$ cat config.mk
export PLATFORM = asap7
export DESIGN_NAME = output_port_arbiter
export DESIGN_NICKNAME = d
export VERILOG_FILES = /design/src/rtl/output_port_arbiter.sv
export SDC_FILE = /design/constraint.sdc
export NUM_CORES = 1
export LEC_CHECK = 0
export BUFFER_PORTS_ARGS = -buffer_cell BUFx2_ASAP7_75t_R
export CAP_MARGIN = 20
export CORE_UTILIZATION = 50
export CORNER = BC
export CTS_BUF_LIST = BUFx16f_ASAP7_75t_R
export CTS_CLUSTER_SIZE = 20
export DETAILED_ROUTE_END_ITERATION = 8
export PLACE_DENSITY = 0.74
export SLEW_MARGIN = 10
export SYNTH_ARGS = -nofsm -noshare
export SYNTH_HDL_FRONTEND = slang
export SYNTH_SLANG_ARGS = --single-unit
$ cat constraint.sdc
# times in ps, capacitances in fF
create_clock -name CLK -period 770 [get_ports CLK]
set_clock_uncertainty 20 [all_clocks]
set_input_delay 0 -clock CLK [delete_from_list [all_inputs] [get_ports CLK]]
set_output_delay 0 -clock CLK [all_outputs]
set_load 3 [all_outputs]
$ cat src/rtl/output_port_arbiter.sv
// output_port_arbiter
//   Wormhole arbiter for one router output port. Grants one requesting input
//   at a time and holds the grant until that packet's tail flit has moved.
//   Tracks downstream buffer credits so a flit only moves when the next
//   router has a free slot. Round-robin priority advances when a packet
//   completes.
//
// Ports
//   CLK         in   1          clock, rising edge
//   RST         in   1          asynchronous active-high reset
//   REQ         in   N          input i has a head flit for this output
//   TAIL        in   N          input i's head flit is the last of its packet
//   CREDIT_IN   in   1          downstream freed one buffer slot (pulse)
//   GNT         out  N          one-hot grant to the owner, or zero
//   XFER        out  1          a flit moves this cycle
//   OWNER       out  clog2(N)   current owner index, valid while LOCKED
//   LOCKED      out  1          arbiter is in BUSY
//   CREDIT_CNT  out  CW         downstream credits available
//   ERR         out  1          sticky credit-overflow flag
//
// State | meaning
// IDLE  | no owner; round-robin scan of REQ from ptr picks the next owner
// BUSY  | owner holds the port until its tail flit transfers
module output_port_arbiter #(
  parameter int N       = 6,
  parameter int CREDITS = 4,
  parameter int CW      = $clog2(CREDITS + 1)
) (
  input  logic                 CLK,
  input  logic                 RST,
  input  logic [N-1:0]         REQ,
  input  logic [N-1:0]         TAIL,
  input  logic                 CREDIT_IN,
  output logic [N-1:0]         GNT,
  output logic                 XFER,
  output logic [$clog2(N)-1:0] OWNER,
  output logic                 LOCKED,
  output logic [CW-1:0]        CREDIT_CNT,
  output logic                 ERR
);

  localparam int OW = $clog2(N);

  typedef enum logic {
    IDLE = 1'b0,
    BUSY = 1'b1
  } state_t;

  state_t          state_q, state_d;
  logic [OW-1:0]   ptr_q, ptr_d;
  logic [OW-1:0]   owner_q, owner_d;
  logic [CW-1:0]   credit_cnt_q, credit_cnt_d;
  logic            err_q, err_d;

  logic            found;
  logic [OW-1:0]   winner;
  logic [OW-1:0]   cand;
  int              scan_idx;
  logic            xfer;
  logic [N-1:0]    gnt;

  always_ff @(posedge CLK or posedge RST) begin
    if (RST) begin
      state_q      <= IDLE;
      ptr_q        <= '0;
      owner_q      <= '0;
      credit_cnt_q <= CW'(CREDITS);
      err_q        <= 1'b0;
    end else begin
      state_q      <= state_d;
      ptr_q        <= ptr_d;
      owner_q      <= owner_d;
      credit_cnt_q <= credit_cnt_d;
      err_q        <= err_d;
    end
  end

  // Round-robin scan: first requester at ptr, ptr+1, ... (mod N).
  always_comb begin
    found    = 1'b0;
    winner   = '0;
    cand     = '0;
    scan_idx = 0;
    for (int i = 0; i < N; i++) begin
      scan_idx = (int'(ptr_q) + i) % N;
      cand     = OW'(scan_idx);
      if (!found && REQ[cand]) begin
        found  = 1'b1;
        winner = cand;
      end
    end
  end

  // Credits gate only the transfer, never the arbitration.
  always_comb begin
    xfer = (state_q == BUSY) && REQ[owner_q] && (credit_cnt_q != '0);
    gnt  = '0;
    if (state_q == BUSY) gnt[owner_q] = 1'b1;
  end

  always_comb begin
    state_d = state_q;
    ptr_d   = ptr_q;
    owner_d = owner_q;
    case (state_q)
      IDLE: begin
        if (found) begin
          owner_d = winner;
          state_d = BUSY;
        end
      end
      BUSY: begin
        if (xfer && TAIL[owner_q]) begin
          ptr_d   = (owner_q == OW'(N - 1)) ? '0 : owner_q + OW'(1);
          state_d = IDLE;
        end
      end
      default: state_d = IDLE;
    endcase
  end

  // A credit returned while the counter is already full means the
  // downstream buffer and this counter disagree; saturate and flag it.
  always_comb begin
    credit_cnt_d = credit_cnt_q;
    err_d        = err_q;
    case ({xfer, CREDIT_IN})
      2'b10: credit_cnt_d = credit_cnt_q - CW'(1);
      2'b01: begin
        if (credit_cnt_q == CW'(CREDITS)) err_d = 1'b1;
        else credit_cnt_d = credit_cnt_q + CW'(1);
      end
      default: credit_cnt_d = credit_cnt_q;
    endcase
  end

  assign GNT        = gnt;
  assign XFER       = xfer;
  assign OWNER      = owner_q;
  assign LOCKED     = (state_q == BUSY);
  assign CREDIT_CNT = credit_cnt_q;
  assign ERR        = err_q;

endmodule

# After elaboration in Yosys (flattened, before gate mapping)
# Cells that the tools add are included.
totals:
  regBits: 11
  in_bits: 15
  out_inout_bits: 15
  word_cells: 90
op_classes:
  addsub: 8
  div_mod_pow: 6
  magnitude_cmp: 8
  eq_ne: 5
  n_mux: 37
  n_bitwise: 1
  reduce_logical: 20
ops:
  columns: ["op", "count"]
  rows:
  - ["$mod A32 B4 Y32 const B", 5]
  - ["$mod A4 B4 Y32 const B", 1]
  - ["$lt A3 B4 Y1 const B", 7]
  - ["$bmux W1 S3", 8]
  - ["$mux W3", 8]
  - ["$mux W1", 17]
  - ["$logic_and A1 B1 Y1", 9]
  - ["$add A3 B2 Y4 const B", 2]
  - ["$add A3 B3 Y4 const B", 2]
  - ["$reduce_and A2 Y1", 4]
  - ["$add A3 B1 Y3 const B", 2]
  - ["$eq A3 B3 Y1 const B", 2]
  - ["$mux W6", 1]
  - ["$pmux W3 S2", 1]
  - ["$logic_not A1 Y1", 5]
  - ["$add A3 B1 Y4 const B", 1]
  - ["$demux W1 S3", 1]
  - ["$ge A3 B1 Y1 const B", 1]
  - ["$reduce_bool A3 Y1", 1]
  - ["$sub A3 B1 Y3 const B", 1]
  - ["$eq A2 B1 Y1 const B", 1]
  - ["$eq A2 B2 Y1 const B", 1]
  - ["$ne A2 B2 Y1 const B", 1]
  - ["$pmux W1 S2", 1]
  - ["2 further kinds", 2]

# Logic depth before layout (Yosys ltp)
# Gate-level depths: netlist (run 1).
depth:
  ltp_word: 21
  ltp_mapped: 10
  mapped_depth_nobuf: 7

# Worst setup path after synthesis (run 1)
# No wires, ideal clock.
synth_timing:
  path_kind: "reg2reg"
  startpoint: "register ptr_q[1]"
  endpoint: "register owner_q[1] (netlist: OWNER[1])"
  setup_ps: 14.7
  arrival_ps: 230.2
  required_time_ps: 735.3
  path_slack_ps: 505.1
  stages_incl_launch_ff: 9
  n_path_buf: 1
  synth_period_minus_slack_ps: 264.9
  cell_sequence: "DFFASRHQNx1 INVx1 AND3x1 OR2x2 AO221x1 BUFx2 AND5x1 AO32x1 OA31x2"
synth_between:
  elab_chain_len: 20
  elab_cells_between_ends: 46
  cone_classes: "add/sub: 5; div: 6; mux: 24; reduce/logical: 11"
synth_lines:
  columns: ["item", "line", "text"]
  rows:
  - ["from (decl)", "50", "logic [OW-1:0] ptr_q, ptr_d;"]
  - ["from (signal assigned)", "71", "ptr_q <= ptr_d;"]
  - ["branches (longest 20 deep; another with $mod A32 B4 Y32)", null, null]
  - ["to (signal assigned)", "72", "owner_q <= owner_d;"]
  - ["to (decl)", "51", "logic [OW-1:0] owner_q, owner_d;"]
# Several ways; the timed one is not identified. The select of a mux whose other input is x is not followed.
# A chain may end at the register's enable or synchronous reset.

# Final worst setup path (run 1)
layout_timing:
  startpoint: "register ptr_q[0]"
  endpoint: "register owner_q[1] (netlist: OWNER[1])"
# The elaborated chain is that of the path after synthesis.

==> results of run 1 <==
## report_power, final
part / switching, uW / total, uW / leakage (uW) / internal (uW)
sequential: 32.0 / 69.1 / 0.00134 / 37.1
combinational: 131 / 260 / 0.0126 / 129
clock: 10.5 / 46.2 / 0.000995 / 35.7
## layout make-up
class / instances / area [sq um]
Tie cell: 11 / 0.4811
Clock inverter: 1 / 0.04374
Fill cell: 233 / 14.64
Sequential cell: 11 / 4.170
Multi-Input combinational cell: 139 / 14.70
Tap cell: 46 / 1.341
Inverter: 21 / 0.9477
Timing Repair Buffer: 36 / 2.624
Clock buffer: 3 / 0.9623
## kinds of logic after synthesis
logic type               share of synthesized area
AO/OA/AOI/OAI                               0.3294
adder cells (fa/ha/maj)                   0.006203
flip-flops                                  0.1971
XOR/XNOR                                   0.03032
buffers and inverters                       0.1061
AND/OR/NAND/NOR                             0.3287
other                                     0.002068
## through the flow
step                      area, sq um  hold slack [ps]
after global routing            25.27            2.839
after CTS                       25.27           0.4766
final                           25.27            1.735
after global placement          23.75           -3.909
after detailed placement        23.75           -3.327
after floorplan                 21.59           -19.97
## layout by cell type, fill, tap and decap left out
master,synthesis,routed
NOR3x1_ASAP7_75t_R,1,1
BUFx16f_ASAP7_75t_R,0,3
BUFx2_ASAP7_75t_R,9,36
OA31x2_ASAP7_75t_R,2,2
AO33x2_ASAP7_75t_R,1,1
AO22x1_ASAP7_75t_R,1,1
AO31x2_ASAP7_75t_R,1,1
AO21x1_ASAP7_75t_R,11,11
AO22x2_ASAP7_75t_R,1,1
OR3x1_ASAP7_75t_R,10,10
XNOR2x2_ASAP7_75t_R,4,4
AOI221x1_ASAP7_75t_R,1,1
MAJx2_ASAP7_75t_R,1,1
AND4x1_ASAP7_75t_R,7,7
INVx1_ASAP7_75t_R,19,20
OA211x2_ASAP7_75t_R,10,10
OAI21x1_ASAP7_75t_R,5,5
OR5x1_ASAP7_75t_R,1,1
AND2x2_ASAP7_75t_R,12,12
OA21x2_ASAP7_75t_R,13,13
INVx2_ASAP7_75t_R,2,2
AOI21x1_ASAP7_75t_R,6,6
OR4x1_ASAP7_75t_R,4,4
NAND3x1_ASAP7_75t_R,1,1
AO221x1_ASAP7_75t_R,4,4
NOR2x1_ASAP7_75t_R,3,3
AND5x1_ASAP7_75t_R,2,2
TIEHIx1_ASAP7_75t_R,1,11
AND3x1_ASAP7_75t_R,13,13
OR2x2_ASAP7_75t_R,4,4
DFFASRHQNx1_ASAP7_75t_R,11,11
AO32x1_ASAP7_75t_R,3,3
NAND2x1_ASAP7_75t_R,17,17
## layer usage
layer | wire (microns) | up-vias | global-route usage
M1 | - | 732 | -
M6 | 0 | 0 | 0
M7 | 0 | - | 0
M4 | 70 | 9 | 0.02323
M2 | 165 | 986 | 0.1896
M5 | 9 | 0 | 0.02000
M3 | 241 | 151 | 0.1814
## flip-flops by register name, summed over array words and instances (netlist names)
| name | cells |
|---|---|
| LOCKED | 1 |
| ptr_q | 3 |
| CREDIT_CNT | 3 |
| ERR | 1 |
| OWNER | 3 |
## path summary, 6_finish.rpt
kind,slack [ps],start,end,depth (start not counted)
setup / recovery,420,ptr_q[0],OWNER[1],7
hold reg to reg,19,ERR,ERR,1
max in group asynchronous,693,RST,OWNER[0],7
hold / removal,2,RST,CREDIT_CNT[2],6
setup reg to reg,420,ptr_q[0],OWNER[1],7
min in group CLK,8,CREDIT_IN,CREDIT_CNT[0],5
## worst max-delay path: stages (launching register included)
cell	delay, ps
DFFASRHQNx1_ASAP7_75t_R	94
INVx2_ASAP7_75t_R	47
AND3x1_ASAP7_75t_R	33
OR2x2_ASAP7_75t_R	21
AO221x1_ASAP7_75t_R	35
AND5x1_ASAP7_75t_R	37
AO32x1_ASAP7_75t_R	23
OA31x2_ASAP7_75t_R	19
==> impl_metrics.prom, run 1 <==
# TYPE chip_impl_metric gauge
chip_impl_info{name="capturing_element_type_of_the_critical_path",value="register"} 1
chip_impl_metric{name="net_total_in_the_final_layout",unit=""} 238
chip_impl_metric{name="tot_pwr",unit="uW"} 374.9
chip_impl_metric{name="num_rows",unit=""} 23
chip_impl_metric{name="diodes",unit=""} 0
chip_impl_metric{name="grt-ovfl-total",unit=""} 0
chip_impl_metric{name="worst_slack",unit="ps"} 419.8
chip_impl_metric{name="cts-buffers-inserted",unit=""} 3
chip_impl_metric{name="timing.critical_path.fanout_max",unit=""} 25
chip_impl_metric{name="area.growth.synth_to_final",unit="%"} 19.43
chip_impl_metric{name="static-leakage-power",unit="uW"} 0.01493
chip_impl_metric{name="cap_viol_max_count",unit=""} 0
chip_impl_metric{name="post_cts_resize_count",unit=""} 0
chip_impl_info{name="worstHoldPathType",value="primary input to async pin"} 1
chip_impl_metric{name="portBuffers",unit=""} 29
chip_impl_metric{name="grt_use_total",unit=""} 0.08576
chip_impl_info{name="synthMostInstantiatedCell",value="INVx1_ASAP7_75t_R"} 1
chip_impl_metric{name="worst-endpoint-required",unit="ps"} 763
chip_impl_metric{name="top_level_ports",unit=""} 30
chip_impl_metric{name="dpl_worst_slack",unit="ps"} 426.3
chip_impl_info{name="grt_setup_unrepaired",value="false"} 1
chip_impl_metric{name="post_synth_design_cell_area",unit="sq um"} 21.16
chip_impl_info{name="clockRootBuffer",value="BUFx16f_ASAP7_75t_R"} 1
chip_impl_metric{name="worst_skew_pair.late_latency",unit="ps"} 27
chip_impl_info{name="cp-start-kind",value="register"} 1
chip_impl_metric{name="post_drt_via_cell_ratio",unit=""} 7.007
chip_impl_metric{name="post-route-min-period",unit="ps"} 350.2
chip_impl_metric{name="gp_congestion",unit=""} 0.5390
chip_impl_info{name="status",value="finished, final reports clean"} 1
chip_impl_metric{name="first_pass_iters",unit=""} 3
chip_impl_metric{name="grt_pass1_wl",unit="microns"} 785
chip_impl_metric{name="hold_violations",unit=""} 0
chip_impl_info{name="worst-setup-path-type",value="register to register"} 1
chip_impl_metric{name="post-synth-top-area-fraction",unit=""} 0.1971
chip_impl_metric{name="clock_path_buffers",unit=""} 2
chip_impl_metric{name="wl_per_cell",unit="microns"} 1.813
chip_impl_metric{name="grt_max_degree",unit=""} 26
chip_impl_metric{name="dpl.cell_count",unit=""} 257
chip_impl_metric{name="finalSetupViolations",unit=""} 0
chip_impl_metric{name="htreeDepth",unit=""} 1
chip_impl_metric{name="floorplan.initialDensity",unit=""} 0.5302
chip_impl_metric{name="report.final.slew_viol_count",unit=""} 0
chip_impl_metric{name="average_footprint_of_a_synthesized_cell",unit="sq um"} 0.1144
chip_impl_metric{name="post-cts-setup-buffers",unit=""} 0
chip_impl_metric{name="core_area",unit="sq um"} 39.91
chip_impl_metric{name="layoutNonFillerInstCount",unit=""} 268
chip_impl_metric{name="drt_first_iter_violations",unit=""} 106
chip_impl_info{name="synth_area_leaders",value="DFFASRHQNx1_ASAP7_75t_R (20%), NAND2x1_ASAP7_75t_R (7.0%), OA21x2_ASAP7_75t_R (6.3%)"} 1
chip_impl_metric{name="post_cts_hold_buffer_count",unit=""} 7
chip_impl_metric{name="postRouteWirelength",unit="microns"} 486
chip_impl_metric{name="crit_share_post_route",unit=""} 0.4548
chip_impl_metric{name="cts_num_sinks",unit=""} 11
chip_impl_metric{name="layout-drive-gt1-share",unit=""} 0.4054
chip_impl_metric{name="final_util",unit=""} 0.6332
chip_impl_info{name="synth_largest_area_cell",value="DFFASRHQNx1_ASAP7_75t_R"} 1
chip_impl_info{name="synthTopCellsByCount",value="INVx1_ASAP7_75t_R (19), NAND2x1_ASAP7_75t_R (17), AND3x1_ASAP7_75t_R (13), OA21x2_ASAP7_75t_R (13), AND2x2_ASAP7_75t_R (12)"} 1
chip_impl_metric{name="clkSlewWorstSetupHoldPaths",unit="ps"} 7
chip_impl_metric{name="post-route-drc-count",unit=""} 0
chip_impl_metric{name="grt_pass1_vias",unit=""} 1732
chip_impl_info{name="synthFlopType",value="DFFASRHQNx1_ASAP7_75t_R"} 1
chip_impl_metric{name="post_synth_num_cell_types",unit=""} 35
chip_impl_metric{name="num_vias",unit=""} 1878
chip_impl_metric{name="die_h",unit="microns"} 8.504
chip_impl_info{name="cts_tree",value="done"} 1
chip_impl_metric{name="worst_slew_margin_rel",unit=""} 0.5542
chip_impl_metric{name="sequential_area_share_after_synthesis",unit=""} 0.1971
chip_impl_metric{name="hpwlAfterDp",unit="microns"} 372.7
chip_impl_metric{name="clock.fmax",unit="MHz"} 2856
chip_impl_metric{name="setup-tns-final",unit="ps"} 0
chip_impl_metric{name="cellPowerDensity",unit="mW/mm^2"} 14840
chip_impl_metric{name="ant_nets",unit=""} 0
chip_impl_metric{name="cp_data_arrival_time",unit="ps"} 343
chip_impl_metric{name="async_flop_share",unit=""} 1.000
chip_impl_metric{name="worstMarginPinSlew",unit="ps"} 142.6
chip_impl_metric{name="worst_ir_drop_vdd",unit="V"} 0.003967
chip_impl_metric{name="netlist_instances",unit=""} 185
chip_impl_metric{name="fp.dieArea",unit="sq um"} 72.32
chip_impl_metric{name="fp.dieW",unit="microns"} 8.504
chip_impl_metric{name="synth_seq_cells",unit=""} 11
chip_impl_metric{name="yosysWarnings",unit=""} 1
Note: power is estimated with default switching activity, not from simulation.
==> inputs of run 2 (changes only) <==
- ABC_AREA: unset -> 1
- PLACE_DENSITY: 0.74 -> 0.76
- clock period: 770 -> 290 ps (I/O delays scaled with it)
==> impl_metrics.prom, run 2 <==
# TYPE chip_impl_metric gauge
chip_impl_metric{name="worst-endpoint-required",unit="ps"} 283
chip_impl_metric{name="htreeDepth",unit=""} 1
chip_impl_metric{name="hpwlAfterDp",unit="microns"} 351.5
chip_impl_metric{name="gp_congestion",unit=""} 0.5417
chip_impl_metric{name="post_synth_design_cell_area",unit="sq um"} 23.21
chip_impl_metric{name="async_flop_share",unit=""} 1.000
chip_impl_metric{name="floorplan.initialDensity",unit=""} 0.5307
chip_impl_metric{name="core_area",unit="sq um"} 43.74
chip_impl_metric{name="sequential_cell_area_in_the_final_layout",unit="sq um"} 4.170
chip_impl_metric{name="finalSetupViolations",unit=""} 0
chip_impl_info{name="synth_largest_area_cell",value="DFFASRHQNx1_ASAP7_75t_R"} 1
chip_impl_metric{name="post_synth_num_cell_types",unit=""} 33
chip_impl_info{name="synthFlopType",value="DFFASRHQNx1_ASAP7_75t_R"} 1
chip_impl_metric{name="post-route-drc-count",unit=""} 0
chip_impl_metric{name="layout-drive-gt1-share",unit=""} 0.3440
chip_impl_metric{name="area.growth.synth_to_final",unit="%"} 21.55
chip_impl_metric{name="report.final.slew_viol_count",unit=""} 0
chip_impl_info{name="synth_area_leaders",value="DFFASRHQNx1_ASAP7_75t_R (18%), NAND2x1_ASAP7_75t_R (15%), AOI21x1_ASAP7_75t_R (9.0%)"} 1
chip_impl_metric{name="post-cts-setup-buffers",unit=""} 0
chip_impl_metric{name="clock_path_buffers",unit=""} 2
chip_impl_metric{name="grt_max_degree",unit=""} 19
chip_impl_metric{name="diodes",unit=""} 0
chip_impl_info{name="worstHoldPathType",value="primary input to async pin"} 1
chip_impl_metric{name="num_vias",unit=""} 1771
chip_impl_metric{name="yosysWarnings",unit=""} 1
chip_impl_metric{name="post-synth-top-area-fraction",unit=""} 0.1796
chip_impl_metric{name="portBuffers",unit=""} 29
chip_impl_metric{name="post_cts_resize_count",unit=""} 0
chip_impl_metric{name="crit_share_post_route",unit=""} 0.9170
chip_impl_metric{name="postRouteWirelength",unit="microns"} 423
chip_impl_metric{name="grt_use_total",unit=""} 0.07170
chip_impl_metric{name="clkSlewWorstSetupHoldPaths",unit="ps"} 6
chip_impl_metric{name="num_rows",unit=""} 24
chip_impl_metric{name="post_drt_via_cell_ratio",unit=""} 5.943
chip_impl_metric{name="synth_seq_cells",unit=""} 11
chip_impl_info{name="worst-setup-path-type",value="register to register"} 1
chip_impl_info{name="cts_tree",value="done"} 1
chip_impl_info{name="cp-start-kind",value="register"} 1
chip_impl_metric{name="worstMarginPinSlew",unit="ps"} 73.96
chip_impl_metric{name="ant_nets",unit=""} 0
chip_impl_metric{name="cp_data_arrival_time",unit="ps"} 259
chip_impl_metric{name="grt_pass1_vias",unit=""} 1707
chip_impl_metric{name="cts-buffers-inserted",unit=""} 3
chip_impl_metric{name="drt_first_iter_violations",unit=""} 25
chip_impl_metric{name="fp.dieW",unit="microns"} 8.813
chip_impl_metric{name="top_level_ports",unit=""} 30
chip_impl_metric{name="cap_viol_max_count",unit=""} 0
chip_impl_metric{name="cts_num_sinks",unit=""} 11
chip_impl_metric{name="first_pass_iters",unit=""} 2
chip_impl_metric{name="multi_input_area",unit="sq um"} 16.32
chip_impl_metric{name="fp.dieArea",unit="sq um"} 77.67
chip_impl_info{name="synthMostInstantiatedCell",value="NAND2x1_ASAP7_75t_R"} 1
chip_impl_metric{name="wl_per_cell",unit="microns"} 1.419
chip_impl_info{name="capturing_element_type_of_the_critical_path",value="register"} 1
chip_impl_metric{name="netlist_instances",unit=""} 202
chip_impl_metric{name="setup-tns-final",unit="ps"} 0
chip_impl_metric{name="clock.fmax",unit="MHz"} 3760
chip_impl_metric{name="post-route-min-period",unit="ps"} 265.9
chip_impl_metric{name="grt-ovfl-total",unit=""} 0
chip_impl_info{name="status",value="finished, final reports clean"} 1
chip_impl_metric{name="timing.critical_path.fanout_max",unit=""} 7
chip_impl_metric{name="average_footprint_of_a_synthesized_cell",unit="sq um"} 0.1149
chip_impl_info{name="grt_setup_unrepaired",value="false"} 1
chip_impl_metric{name="grt_pass1_wl",unit="microns"} 735
chip_impl_metric{name="worst_slew_margin_rel",unit=""} 0.7689
chip_impl_metric{name="fillerInstances",unit=""} 240
chip_impl_info{name="final_common_cell",value="NAND2x1_ASAP7_75t_R"} 1
chip_impl_metric{name="worst_skew_pair.late_latency",unit="ps"} 27
chip_impl_metric{name="net_total_in_the_final_layout",unit=""} 266
chip_impl_info{name="synthTopCellsByCount",value="NAND2x1_ASAP7_75t_R (40), INVx1_ASAP7_75t_R (19), AOI21x1_ASAP7_75t_R (18), NOR2x1_ASAP7_75t_R (18), OAI21x1_ASAP7_75t_R (14)"} 1
chip_impl_metric{name="die_h",unit="microns"} 8.813
chip_impl_info{name="layout_common_cells",value="NAND2x1_ASAP7_75t_R (40), BUFx2_ASAP7_75t_R (38), INVx1_ASAP7_75t_R (20)"} 1
chip_impl_info{name="clockRootBuffer",value="BUFx16f_ASAP7_75t_R"} 1
chip_impl_metric{name="hold_violations",unit=""} 0
chip_impl_metric{name="post_cts_hold_buffer_count",unit=""} 9
chip_impl_metric{name="sequential_area_share_after_synthesis",unit=""} 0.1796
## run 2: kinds of logic after synthesis
kind of cell	share of synthesized area
other	0.001884
DFF	0.1796
xor gates and xnor gates	0.03580
buffers and inverters	0.1156
and+or+nand+nor	0.3901
AOI/OAI and AO/OA	0.2770
## run 2: final timing paths
path                          start             to  slack [ps]  cells after the start
max                        OWNER[1]  CREDIT_CNT[2]          24                     10
min                             RST  CREDIT_CNT[2]           3                      6
max reg2reg                OWNER[1]  CREDIT_CNT[2]          24                     10
min reg2reg                     ERR            ERR          28                      2
max in group asynchronous       RST         LOCKED         213                      7
min in group CLK            TAIL[2]         LOCKED           7                      5
## run 2: layer usage
metal  GRT usage  part of all wire  vias to the layer above  wire, microns
M5       0.01225             0.024                        0             10
M3        0.1512              0.50                       85            212
M1             -                 -                      729              -
M6             0                 0                        0              0
M7             0                 0                        -              0
M4       0.02395             0.099                       12             42
M2        0.1576              0.37                      945            157
## run 2: stage by stage
step	setup WS, ps	area, sq um	util	hold WS, ps	std cells
4_1_cts	24.67	28.21	0.6450	1.429	298
2_1_floorplan	39.31	23.65	-	-19.97	212
3_3_place_gp	27.37	26.55	0.6070	-4.772	285
6_report	24.08	28.21	0.6450	2.997	298
3_5_place_dp	26.49	26.55	0.6070	-4.244	285
5_1_grt	14.09	28.21	0.6450	4.818	298
## run 2: critical path: stages (launching register included)
cell and delay, ps:
DFFASRHQNx1_ASAP7_75t_R 65, INVx4_ASAP7_75t_R 19, NAND2x2_ASAP7_75t_R 10, INVx2_ASAP7_75t_R 10, AOI22x1_ASAP7_75t_R 7, AO21x1_ASAP7_75t_R 20
AOI21x1_ASAP7_75t_R 29, NOR2x2_ASAP7_75t_R 17, NAND2x1_ASAP7_75t_R 12, AO21x1_ASAP7_75t_R 15, XOR2x2_ASAP7_75t_R 24
## run 2: area by class of cell
cell class / instances / area share
sequential: 11 / 0.1478
multi-input combinational: 152 / 0.5783
tie: 11 / 0.01705
timing repair buffer: 42 / 0.1147
tap: 48 / 0.04961
inverter: 30 / 0.05685
clock buffer: 3 / 0.03411
clock inverter: 1 / 0.001550
Power of run 2 is not shown: default switching activity piles up to over one toggle a cycle in this logic, so the estimate is an artifact.
==> inputs of run 3 (changes only) <==
- CORE_UTILIZATION: 50 -> 30
- PLACE_DENSITY: 0.76 -> unset
- clock period: 290 -> 260 ps (I/O delays scaled with it)
==> impl_metrics.prom, run 3 (synthesis results as in run 2) <==
# TYPE chip_impl_metric gauge
chip_impl_metric{name="worstMarginPinSlew",unit="ps"} 56.15
chip_impl_metric{name="drt_first_iter_violations",unit=""} 10
chip_impl_metric{name="fp.dieArea",unit="sq um"} 116.6
chip_impl_metric{name="grt_use_total",unit=""} 0.05428
chip_impl_metric{name="regToRegSetupSlack",unit="ps"} 4
chip_impl_info{name="crit-reg2reg-launch",value="ptr_q[2]"} 1
chip_impl_metric{name="clock.fmax",unit="MHz"} 3909
chip_impl_metric{name="grt-ovfl-total",unit=""} 0
chip_impl_metric{name="post-route-drc-count",unit=""} 0
chip_impl_metric{name="clkSlewWorstSetupHoldPaths",unit="ps"} 6
chip_impl_metric{name="fillerInstances",unit=""} 403
chip_impl_metric{name="layout-drive-gt1-share",unit=""} 0.4074
chip_impl_metric{name="use_m3",unit=""} 0.1101
chip_impl_metric{name="grt_pass1_vias",unit=""} 1808
chip_impl_info{name="final_common_cell",value="BUFx2_ASAP7_75t_R"} 1
chip_impl_metric{name="cts_num_sinks",unit=""} 11
chip_impl_info{name="capturing_element_type_of_the_critical_path",value="register"} 1
chip_impl_metric{name="first_pass_iters",unit=""} 2
chip_impl_metric{name="finalSetupViolations",unit=""} 0
chip_impl_info{name="status",value="finished, final reports clean"} 1
chip_impl_info{name="r2r_end",value="OWNER[2]"} 1
chip_impl_info{name="cp-start-kind",value="register"} 1
chip_impl_metric{name="multi_input_area",unit="sq um"} 16.49
chip_impl_info{name="crit_slowest_cell",value="DFFASRHQNx1_ASAP7_75t_R"} 1
chip_impl_metric{name="htreeDepth",unit=""} 1
chip_impl_info{name="timing.critical_path.max_delay_family",value="simple AND/OR/NAND/NOR gates"} 1
chip_impl_metric{name="net_total_in_the_final_layout",unit=""} 286
chip_impl_metric{name="cp_num_buf_inv",unit=""} 3
chip_impl_info{name="critical_path_endpoint",value="OWNER[2]"} 1
chip_impl_metric{name="delay_of_the_slowest_cell_on_the_worst_path",unit="ps"} 41
chip_impl_metric{name="top_level_ports",unit=""} 30
chip_impl_metric{name="dpl_worst_slack",unit="ps"} -1.234
chip_impl_info{name="critical_path.startpoint",value="ptr_q[2]"} 1
chip_impl_metric{name="gp_congestion",unit=""} 0.5616
chip_impl_info{name="global_route.peak_usage_layer",value="M2"} 1
chip_impl_metric{name="crit_share_post_route",unit=""} 0.9840
chip_impl_metric{name="floorplan.initialDensity",unit=""} 0.3071
chip_impl_metric{name="hpwlAfterDp",unit="microns"} 404.3
chip_impl_metric{name="number_of_cells_on_the_worst_reg_to_reg_path",unit=""} 14
chip_impl_metric{name="wl_per_cell",unit="microns"} 1.434
chip_impl_metric{name="clock_path_buffers",unit=""} 2
chip_impl_metric{name="report.final.slew_viol_count",unit=""} 0
chip_impl_metric{name="grt_use_m2",unit=""} 0.1264
chip_impl_info{name="crit_path_cell_trace",value="BUFx6f -> BUFx6f -> NOR2x2 -> NOR2x2 -> NAND2x1 -> NAND3x1 -> NOR2x1 -> NAND2x1 -> NOR2x1 -> BUFx3 -> NAND3x1 -> NAND2x1 -> NOR2x1 -> AOI21x1"} 1
chip_impl_metric{name="cp_data_arrival_time",unit="ps"} 249
chip_impl_metric{name="area.growth.synth_to_final",unit="%"} 32.79
chip_impl_metric{name="hold_violations",unit=""} 0
chip_impl_metric{name="die_h",unit="microns"} 10.80
chip_impl_metric{name="fp.dieW",unit="microns"} 10.80
chip_impl_metric{name="timing.critical_path.fanout_max",unit=""} 5
chip_impl_metric{name="post-route-min-period",unit="ps"} 255.8
chip_impl_metric{name="sequential_cell_area_in_the_final_layout",unit="sq um"} 4.170
chip_impl_metric{name="ant_nets",unit=""} 0
chip_impl_metric{name="cap_viol_max_count",unit=""} 0
chip_impl_metric{name="worst_slack",unit="ps"} 4.161
chip_impl_metric{name="num_vias",unit=""} 1849
chip_impl_metric{name="postRouteWirelength",unit="microns"} 479
chip_impl_metric{name="worst_skew_pair.late_latency",unit="ps"} 27
chip_impl_info{name="cts_tree",value="done"} 1
chip_impl_metric{name="cts-buffers-inserted",unit=""} 3
chip_impl_metric{name="post_drt_via_cell_ratio",unit=""} 5.536
chip_impl_metric{name="grt_pass1_wl",unit="microns"} 804
chip_impl_metric{name="core_area",unit="sq um"} 75.58
chip_impl_metric{name="diodes",unit=""} 0
chip_impl_metric{name="grt.m4_usage",unit=""} 0.01676
chip_impl_info{name="worstHoldPathType",value="primary input to async pin"} 1
chip_impl_metric{name="portBuffers",unit=""} 29
chip_impl_metric{name="critical_path_depth",unit=""} 14
chip_impl_info{name="grt_setup_unrepaired",value="true"} 1
chip_impl_info{name="worst-setup-path-type",value="register to register"} 1
chip_impl_info{name="layout_common_cells",value="BUFx2_ASAP7_75t_R (38), NAND2x1_ASAP7_75t_R (37), INVx1_ASAP7_75t_R (19), BUFx3_ASAP7_75t_R (19)"} 1
chip_impl_metric{name="num_rows",unit=""} 32
chip_impl_metric{name="worst_slew_margin_rel",unit=""} 0.8245
chip_impl_info{name="clockRootBuffer",value="BUFx16f_ASAP7_75t_R"} 1
chip_impl_metric{name="worst-endpoint-required",unit="ps"} 253
chip_impl_metric{name="grt_max_degree",unit=""} 11
-- run 3: area by class of cell --
cell class              instances  area share
multi-input cells             152      0.5350
repair buffers                 62      0.1675
flip-flops and latches         11      0.1353
well taps                      64     0.06055
inverters                      30     0.05345
clock buffers                   3     0.03122
tie cells                      11     0.01561
clock inverters                 1    0.001419
-- run 3: worst min path at each step --
stage,startpoint,slack [ps],endpoint
floorplan,RST,-20,CREDIT_CNT[0]
detailed placement,RST,-3,CREDIT_CNT[1]
global route,RST,2,CREDIT_CNT[2]
global placement,RST,-3,CREDIT_CNT[1]
CTS,RST,0.7,CREDIT_CNT[2]
finish,RST,0.7,CREDIT_CNT[2]
-- run 3: metrics by stage --
stage / setup TNS, ps / instance area [sq um] / instances / hold WS, ps / util
finish: 0 / 30.82 / 334 / 0.7104 / 0.4078
global route: -9.718 / 30.82 / 334 / 2.006 / 0.4078
CTS: 0 / 30.34 / 331 / 0.7233 / 0.4014
detailed placement: -1.716 / 28.27 / 314 / -2.862 / 0.3740
global placement: -1.175 / 28.27 / 314 / -2.890 / 0.3740
floorplan: 0 / 23.65 / 212 / -19.97 / -
-- run 3: routing by layer --
| metal | share of wire | routed length, microns | vias to the layer above |
|---|---|---|---|
| M6 | 0 | 0 | 0 |
| M1 | - | - | 770 |
| M4 | 0.079 | 38 | 9 |
| M3 | 0.50 | 238 | 66 |
| M2 | 0.41 | 195 | 1004 |
| M7 | 0 | 0 | - |
| M5 | 0.015 | 7 | 0 |
-- run 3: what timing repair did --
action                                 4_1_cts  5_1_grt
gates cloned                                 0        0
setup buffers                                4        3
endpoints found under the hold margin       13        0
gates resized for setup                      0        6
pin swaps                                    2        9
setup endpoints to repair                    2        4
hold buffers                                 9        0
-- run 3: worst reg2reg max path: cells and delay by family (launching register included) --
kind,cells,stage delay [ps]
compound gates,1,10
simple gates,10,120
flops,1,41
buf+inv,3,51
Power of run 3 is left out for the same reason.
